### src/rtl/alu_pkg.sv
// alu_pkg: shared definitions for the multi-cycle ALU.
//   - opcode constants (5-bit encoding, 0 is never a valid op)
//   - FSM state encoding for alu_mc
//   - is_branch() helper used to qualify the registered branch decision
package alu_pkg;

  typedef logic [4:0] opcode_t;

  localparam opcode_t OP_ADD   = 5'd1;
  localparam opcode_t OP_SUB   = 5'd2;
  localparam opcode_t OP_AND   = 5'd3;
  localparam opcode_t OP_OR    = 5'd4;
  localparam opcode_t OP_XOR   = 5'd5;
  localparam opcode_t OP_SL    = 5'd6;
  localparam opcode_t OP_SR    = 5'd7;
  localparam opcode_t OP_ADDI  = 5'd8;
  localparam opcode_t OP_ANDI  = 5'd9;
  localparam opcode_t OP_ORI   = 5'd10;
  localparam opcode_t OP_XORI  = 5'd11;
  localparam opcode_t OP_SLI   = 5'd12;
  localparam opcode_t OP_SRI   = 5'd13;
  localparam opcode_t OP_LOAD  = 5'd14;
  localparam opcode_t OP_STORE = 5'd15;
  localparam opcode_t OP_BEQ   = 5'd16;
  localparam opcode_t OP_BGT   = 5'd17;
  localparam opcode_t OP_BGE   = 5'd18;
  localparam opcode_t OP_BLT   = 5'd19;
  localparam opcode_t OP_JALR  = 5'd20;
  localparam opcode_t OP_MUL   = 5'd21;
  localparam opcode_t OP_SRA   = 5'd22;
  localparam opcode_t OP_BGTU  = 5'd23;
  localparam opcode_t OP_BLTU  = 5'd24;

  typedef enum logic [1:0] {
    IDLE = 2'd0,
    MUL  = 2'd1,
    DONE = 2'd2
  } state_t;

  function automatic logic is_branch(input opcode_t op);
    logic br;
    case (op)
      OP_BEQ, OP_BGT, OP_BGE, OP_BLT, OP_BGTU, OP_BLTU: br = 1'b1;
      default:                                          br = 1'b0;
    endcase
    return br;
  endfunction

endpackage

### src/rtl/alu_mc_mul.sv
// alu_mul_iter: iterative shift-add multiplier, low WIDTH bits of a*b.
// The first partial product is folded into the load cycle, so the
// product is complete WIDTH-1 clocks after the start edge (WIDTH
// partial products in total) and done stays high until the next start.
// Ports:
//   clk, rst_n  clock, asynchronous active-low reset
//   start       load operands (one-cycle pulse at acceptance)
//   a, b        multiplicand / multiplier, sampled on start
//   done        product holds the finished result
//   product     low WIDTH bits of a*b
module alu_mul_iter
  import alu_pkg::*;
#(
  parameter int WIDTH = 16
) (
  input  logic             clk,
  input  logic             rst_n,
  input  logic             start,
  input  logic [WIDTH-1:0] a,
  input  logic [WIDTH-1:0] b,
  output logic             done,
  output logic [WIDTH-1:0] product
);

  localparam int CW = $clog2(WIDTH + 1);

  logic [WIDTH-1:0] mcand_q;
  logic [WIDTH-1:0] mplier_q;
  logic [WIDTH-1:0] acc_q;
  logic [CW-1:0]    cnt_q;

  // Operand load with first partial product, then one partial product per clock.
  always_ff @(posedge clk or negedge rst_n) begin
    if (!rst_n) begin
      mcand_q  <= '0;
      mplier_q <= '0;
      acc_q    <= '0;
      cnt_q    <= '0;
    end else if (start) begin
      mcand_q  <= a << 1;
      mplier_q <= b >> 1;
      acc_q    <= b[0] ? a : '0;
      cnt_q    <= CW'(1);
    end else if (cnt_q != CW'(WIDTH)) begin
      mcand_q  <= mcand_q << 1;
      mplier_q <= mplier_q >> 1;
      acc_q    <= mplier_q[0] ? (acc_q + mcand_q) : acc_q;
      cnt_q    <= cnt_q + CW'(1);
    end else begin
      mcand_q  <= mcand_q;
      mplier_q <= mplier_q;
      acc_q    <= acc_q;
      cnt_q    <= cnt_q;
    end
  end

  assign done    = (cnt_q == CW'(WIDTH));
  assign product = acc_q;

endmodule

### src/rtl/alu_mc.sv
// alu_mc: multi-cycle execute-stage ALU with valid/ready on both sides.
// Single-cycle ops complete the cycle after acceptance; MUL (when the
// ALU_MUL_EN macro is defined) spends WIDTH busy cycles in the iterative
// multiplier. Without ALU_MUL_EN, MUL decodes as illegal and busy is 0.
// Ports:
//   clk, rst_n          clock, asynchronous active-low reset
//   in_valid/in_ready   request handshake (op, a, b sampled on acceptance)
//   out_valid/out_ready result handshake; outputs held while not taken
//   result, branch_taken, zero, illegal  registered results
//   busy                multiply in progress
module alu_mc
  import alu_pkg::*;
#(
  parameter int WIDTH = 16,
  parameter int OPW   = 5,
  parameter int SHW   = $clog2(WIDTH)
) (
  input  logic             clk,
  input  logic             rst_n,
  input  logic             in_valid,
  output logic             in_ready,
  input  logic [OPW-1:0]   op,
  input  logic [WIDTH-1:0] a,
  input  logic [WIDTH-1:0] b,
  output logic             out_valid,
  input  logic             out_ready,
  output logic [WIDTH-1:0] result,
  output logic             branch_taken,
  output logic             zero,
  output logic             illegal,
  output logic             busy
);

  state_t           state_q, state_d;
  logic [WIDTH-1:0] result_q, result_d;
  logic             branch_q, branch_d;
  logic             zero_q, zero_d;
  logic             illegal_q, illegal_d;

  opcode_t          op_lo_s;
  logic             op_hi_ok_s;
  logic [SHW-1:0]   shamt_s;
  logic             shift_ovf_s;
  logic [WIDTH-1:0] sum_s;
  logic [WIDTH-1:0] alu_res_s;
  logic             alu_ill_s;
  logic             cmp_s;
  logic             alu_br_s;
  logic             accept_s;
  logic             go_mul_s;
  logic             mul_done_s;
  logic [WIDTH-1:0] mul_product_s;

  // Opcode bits above the 5-bit encoding must be zero for a legal op.
  assign op_lo_s     = op[4:0];
  assign op_hi_ok_s  = ((op >> 5) == '0);
  assign shamt_s     = b[SHW-1:0];
  assign shift_ovf_s = (b >= WIDTH'(WIDTH));
  assign sum_s       = a + b;

  // Single-cycle datapath: result, compare outcome and illegal decode.
  always_comb begin
    alu_res_s = '0;
    alu_ill_s = 1'b0;
    cmp_s     = 1'b0;
    if (!op_hi_ok_s) begin
      alu_ill_s = 1'b1;
    end else begin
      case (op_lo_s)
        OP_ADD, OP_ADDI, OP_LOAD, OP_STORE: alu_res_s = sum_s;
        OP_SUB:           alu_res_s = a - b;
        OP_AND, OP_ANDI:  alu_res_s = a & b;
        OP_OR,  OP_ORI:   alu_res_s = a | b;
        OP_XOR, OP_XORI:  alu_res_s = a ^ b;
        OP_SL,  OP_SLI:   alu_res_s = shift_ovf_s ? '0 : (a << shamt_s);
        OP_SR,  OP_SRI:   alu_res_s = shift_ovf_s ? '0 : (a >> shamt_s);
        OP_SRA:           alu_res_s = shift_ovf_s ? {WIDTH{a[WIDTH-1]}}
                                                  : $unsigned($signed(a) >>> shamt_s);
        OP_JALR:          alu_res_s = {sum_s[WIDTH-1:1], 1'b0};
        OP_BEQ:           cmp_s = (a == b);
        OP_BGT:           cmp_s = ($signed(a) >  $signed(b));
        OP_BGE:           cmp_s = ($signed(a) >= $signed(b));
        OP_BLT:           cmp_s = ($signed(a) <  $signed(b));
        OP_BGTU:          cmp_s = (a > b);
        OP_BLTU:          cmp_s = (a < b);
`ifdef ALU_MUL_EN
        OP_MUL:           alu_res_s = '0;
`endif
        default:          alu_ill_s = 1'b1;
      endcase
    end
  end

  assign alu_br_s = op_hi_ok_s & is_branch(op_lo_s) & cmp_s;

  assign in_ready  = (state_q == IDLE) | ((state_q == DONE) & out_ready);
  assign accept_s  = in_valid & in_ready;
  assign out_valid = (state_q == DONE);

`ifdef ALU_MUL_EN
  assign go_mul_s = op_hi_ok_s & (op_lo_s == OP_MUL);
  assign busy     = (state_q == MUL);

  alu_mul_iter #(.WIDTH(WIDTH)) u_mul (
    .clk     (clk),
    .rst_n   (rst_n),
    .start   (accept_s & go_mul_s),
    .a       (a),
    .b       (b),
    .done    (mul_done_s),
    .product (mul_product_s)
  );
`else
  assign go_mul_s      = 1'b0;
  assign busy          = 1'b0;
  assign mul_done_s    = 1'b0;
  assign mul_product_s = '0;
`endif

  // Next-state and result-register load; outputs hold unless a result lands.
  always_comb begin
    state_d   = state_q;
    result_d  = result_q;
    branch_d  = branch_q;
    zero_d    = zero_q;
    illegal_d = illegal_q;
    case (state_q)
      IDLE, DONE: begin
        if (accept_s && go_mul_s) begin
          state_d = MUL;
        end else if (accept_s) begin
          state_d   = DONE;
          result_d  = alu_res_s;
          branch_d  = alu_br_s;
          illegal_d = alu_ill_s;
          zero_d    = (alu_res_s == '0);
        end else if ((state_q == DONE) && out_ready) begin
          state_d = IDLE;
        end else begin
          state_d = state_q;
        end
      end
      MUL: begin
        if (mul_done_s) begin
          state_d   = DONE;
          result_d  = mul_product_s;
          branch_d  = 1'b0;
          illegal_d = 1'b0;
          zero_d    = (mul_product_s == '0);
        end else begin
          state_d = MUL;
        end
      end
      default: state_d = IDLE;
    endcase
  end

  // State and result registers.
  always_ff @(posedge clk or negedge rst_n) begin
    if (!rst_n) begin
      state_q   <= IDLE;
      result_q  <= '0;
      branch_q  <= 1'b0;
      zero_q    <= 1'b1;
      illegal_q <= 1'b0;
    end else begin
      state_q   <= state_d;
      result_q  <= result_d;
      branch_q  <= branch_d;
      zero_q    <= zero_d;
      illegal_q <= illegal_d;
    end
  end

  assign result       = result_q;
  assign branch_taken = branch_q;
  assign zero         = zero_q;
  assign illegal      = illegal_q;

endmodule

### config.mk
export PLATFORM = asap7
export DESIGN_NAME = alu_mc
export DESIGN_NICKNAME = d
export VERILOG_FILES = /design/src/rtl/alu_pkg.sv /design/src/rtl/alu_mc_mul.sv /design/src/rtl/alu_mc.sv
export SDC_FILE = /design/constraint.sdc
export NUM_CORES = 1
export LEC_CHECK = 0
export BUFFER_PORTS_ARGS = -buffer_cell BUFx4_ASAP7_75t_R
export CAP_MARGIN = 20
export CORE_ASPECT_RATIO = 0.8
export CORE_MARGIN = 1.2
export CORE_UTILIZATION = 30
export CORNER = TC
export DETAILED_ROUTE_END_ITERATION = 8
export GPL_TIMING_DRIVEN = 0
export PLACE_DENSITY = 0.46
export RECOVER_POWER = 100
export SYNTH_ARGS = -nofsm -noshare
export SYNTH_HDL_FRONTEND = slang
export SYNTH_SLANG_ARGS = --single-unit
export TNS_END_PERCENT = 50
### constraint.sdc
# times in ps, capacitances in fF
create_clock -name clk -period 1090 [get_ports clk]
set_input_delay 218 -clock clk [delete_from_list [all_inputs] [get_ports clk]]
set_output_delay 218 -clock clk [all_outputs]
set_load 5 [all_outputs]
==> results_dict.tcl <==
set metrics [dict create \
    critPathLaunch "b[0]" \
    max-slew-margin-rel_pct 65.16 \
    dr.first_iter.drc_count 346 \
    syn_to_final_growth_pct 10.42 \
    start_util_pct 30.91 \
    cap_violations 0 \
    period_share_pct 59.57 \
    hold_ws_ps 57.63 \
    fp.coreArea_sq_um 292.3 \
    final_max_slew_viol_count 0 \
    detail_route.wl_per_cell_um 3.242 \
    fin_tns_setup_ps 0 \
    clk_pin_slew_ps 24 \
    drc 0 \
    p_per_area_nw_per_um2 1532 \
    yosys_warnings 1 \
    critPathMaxFanout 10 \
    synth.yosys.seq_area_share_pct 8.811 \
    die_w_um 21.80 \
    grt_overflow 0 \
    report.final.setup_viol 0 \
    grt_max_degree 22 \
    p_leak_nw 79.17 \
    grt_pass1_wl_um 4646 \
    grt_usage_pct 9.536 \
    rr_worst_depth 7 \
    hpwl_um 2635 \
    die_area_sq_um 390.7 \
    synth_cells 819 \
    fillers 1547 \
    critPathKind "in2reg" \
    via_per_inst 8.899 \
    finalInstanceArea_sq_um 99.77 \
    drive_above_1_share_pct 45.57 \
    async_flop_share_pct 100.0 \
    first_global_vias 7404 \
    hold_violations 0 \
    final_nets 935 \
    r2r_start "state_q[0]" \
    cts_resized 0 \
    finalClockSkew_ps 2.310 \
    cts_sinks 21 \
    reg2reg_to "zero" \
    crit_arrival_ps 687 \
    ios 63 \
    drt.antenna.violating_nets 0 \
    holdPathStages 1 \
    m2_length_um 1444 \
    hold_buffers 0 \
    endpoint_kind "register" \
    post_dp_cell_area_sq_um 99.39 \
    clk_latency_ps 53 \
    yosysUniqueCellTypes 49 \
    port_buffers 48 \
    synth_area_sq_um 90.35 \
    syn_area_per_cell_sq_um 0.1103 \
    ys_ff_latch 21 \
    post-synth-top-count-cell "AO21x1" \
    wirelength_um 3252 \
    wl_m4_um 345 \
    clk_root_buffer_cell "BUFx4" \
    cts_made_buffers 3 \
    fin_crit_ps 649.3 \
    rrSetupSlack_ps 783 \
    required_ps 1128 \
    synth_common_cells "84 x AO21x1, 76 x NAND2x1, 70 x OA21x2" \
    cts_setup_buffers 0 \
    top_layer_used "M5" \
    status "completed" \
    die_y_um 17.92 \
    rsz0062_at_grt "no" \
    place_congestion 0.6101 \
    holdCritPathClass "reg2reg" \
    fmax_mhz 1540 \
    synth_area_leaders "DFFASRHQNx1 8.8%, OA211x2 8.3%, AO21x1 8.1%" \
    max-vdd-ir-drop_v 0.0005830 \
    yosysTopAreaCell "DFFASRHQNx1" \
    endpoint "zero" \
    cp-start-kind "primary input" \
    row_count 56 \
    worst_pin_slew_ps 111.5 \
    synth-main-ff-cell "DFFASRHQNx1" \
    cts_tree "built" \
    first_pass_iters 4 \
    clock_path_buffers 2 \
    antenna_cells 0 \
    cts_max_level 1 \
    m3_length_um 1399 \
    num_vias 8926 \
    synth_top_area_share_pct 8.811 \
]
[cells by family (layout without fill, tap and decap cells)]
kind of cell	Yosys count	count (layout)	synth area share, %
AOI/OAI and AO/OA	341	341	45.09
buffers and inverters	137	189	10.18
and+or+nand+nor	268	268	27.24
DFF	21	21	8.811
xor gates and xnor gates	35	35	6.245
other	2	22	0.09682
adders and majority gates	15	15	2.340
[cells in the final DEF (no fill, tap or decap), types with 9 or more instances in the layout]
| master | n |
|---|---|
| AO21x1 | 84 |
| NAND2x1 | 76 |
| OA21x2 | 70 |
| OA211x2 | 64 |
| INVx1 | 62 |
| BUFx4 | 50 |
| AND2x2 | 47 |
| BUFx2 | 45 |
| OR3x1 | 38 |
| OR4x1 | 23 |
| AND3x1 | 23 |
| NOR2x1 | 22 |
| XNOR2x2 | 21 |
| DFFASRHQNx1 | 21 |
| TIEHIx1 | 21 |
| AOI21x1 | 18 |
| BUFx3 | 17 |
| AO221x1 | 16 |
| OAI21x1 | 15 |
| AND4x1 | 14 |
| AO32x1 | 14 |
| MAJx2 | 13 |
| XOR2x2 | 12 |
| OR2x2 | 10 |
| AO31x2 | 9 |
| OA22x2 | 9 |
[metal layers]
layer / GRT usage [%] / vias to the layer above
M7: 0 / -
M6: 0 / 0
M2: 25.68 / 4986
M4: 2.472 / 81
M3: 17.06 / 709
M1: - / 3150
M5: 1.188 / 0
[power by group]
| part | internal, mW | switching [mW] | total (mW) |
|---|---|---|---|
| Sequential | 0.0233 | 0.00153 | 0.0248 |
| Clock | 0.00884 | 0.00747 | 0.0163 |
| Combinational | 0.0508 | 0.0609 | 0.112 |
[through the flow]
stage | power, mW | setup WS [ps] | utilization (%) | cells
2_1_floorplan | 0.1128 | 462.4 | - | 839
3_3_place_gp | 0.1372 | 387.1 | 34.00 | 999
3_5_place_dp | 0.1366 | 388.5 | 34.00 | 999
4_1_cts | 0.1527 | 445.3 | 34.18 | 1003
5_1_grt | 0.1582 | 433.8 | 34.13 | 1003
6_report | 0.1529 | 440.7 | 34.13 | 1003
[critical path, cell delays in order]
cell and delay (ps):
BUFx4 23, BUFx2 39, BUFx2 47, AND2x2 34, FAx1 38, OR2x2 33
MAJx2 27, AO32x1 33, OA21x2 25, OA21x2 22, OA222x2 38, AND4x1 35
AND5x1 46, AO31x2 24
[worst min path at each step]
stage / start / to / slack (ps)
after global routing: branch_taken / branch_taken / 60
after global placement: result[3] / result[3] / 59
after detailed placement: result[3] / result[3] / 59
after floorplan: branch_taken / branch_taken / 55
final: branch_taken / branch_taken / 58
after CTS: result[3] / result[3] / 58
[layout make-up]
class | instances | area (sq um) | share of cell area [%]
sequential | 21 | 7.961 | 7.979
inverter | 64 | 2.829 | 2.835
tap | 112 | 3.266 | 3.273
multi-input combinational | 659 | 73.10 | 73.27
timing repair buffer | 48 | 4.870 | 4.881
buffer | 73 | 6.269 | 6.284
clock buffer | 4 | 0.5103 | 0.5115
tie | 22 | 0.9623 | 0.9645
[registers in the layout (all words and copies together), names as in the netlist]
| name | count |
|---|---|
| result | 16 |
| branch_taken | 1 |
| illegal | 1 |
| state_q | 2 |
| zero | 1 |
(Power assumes the default switching activity.)
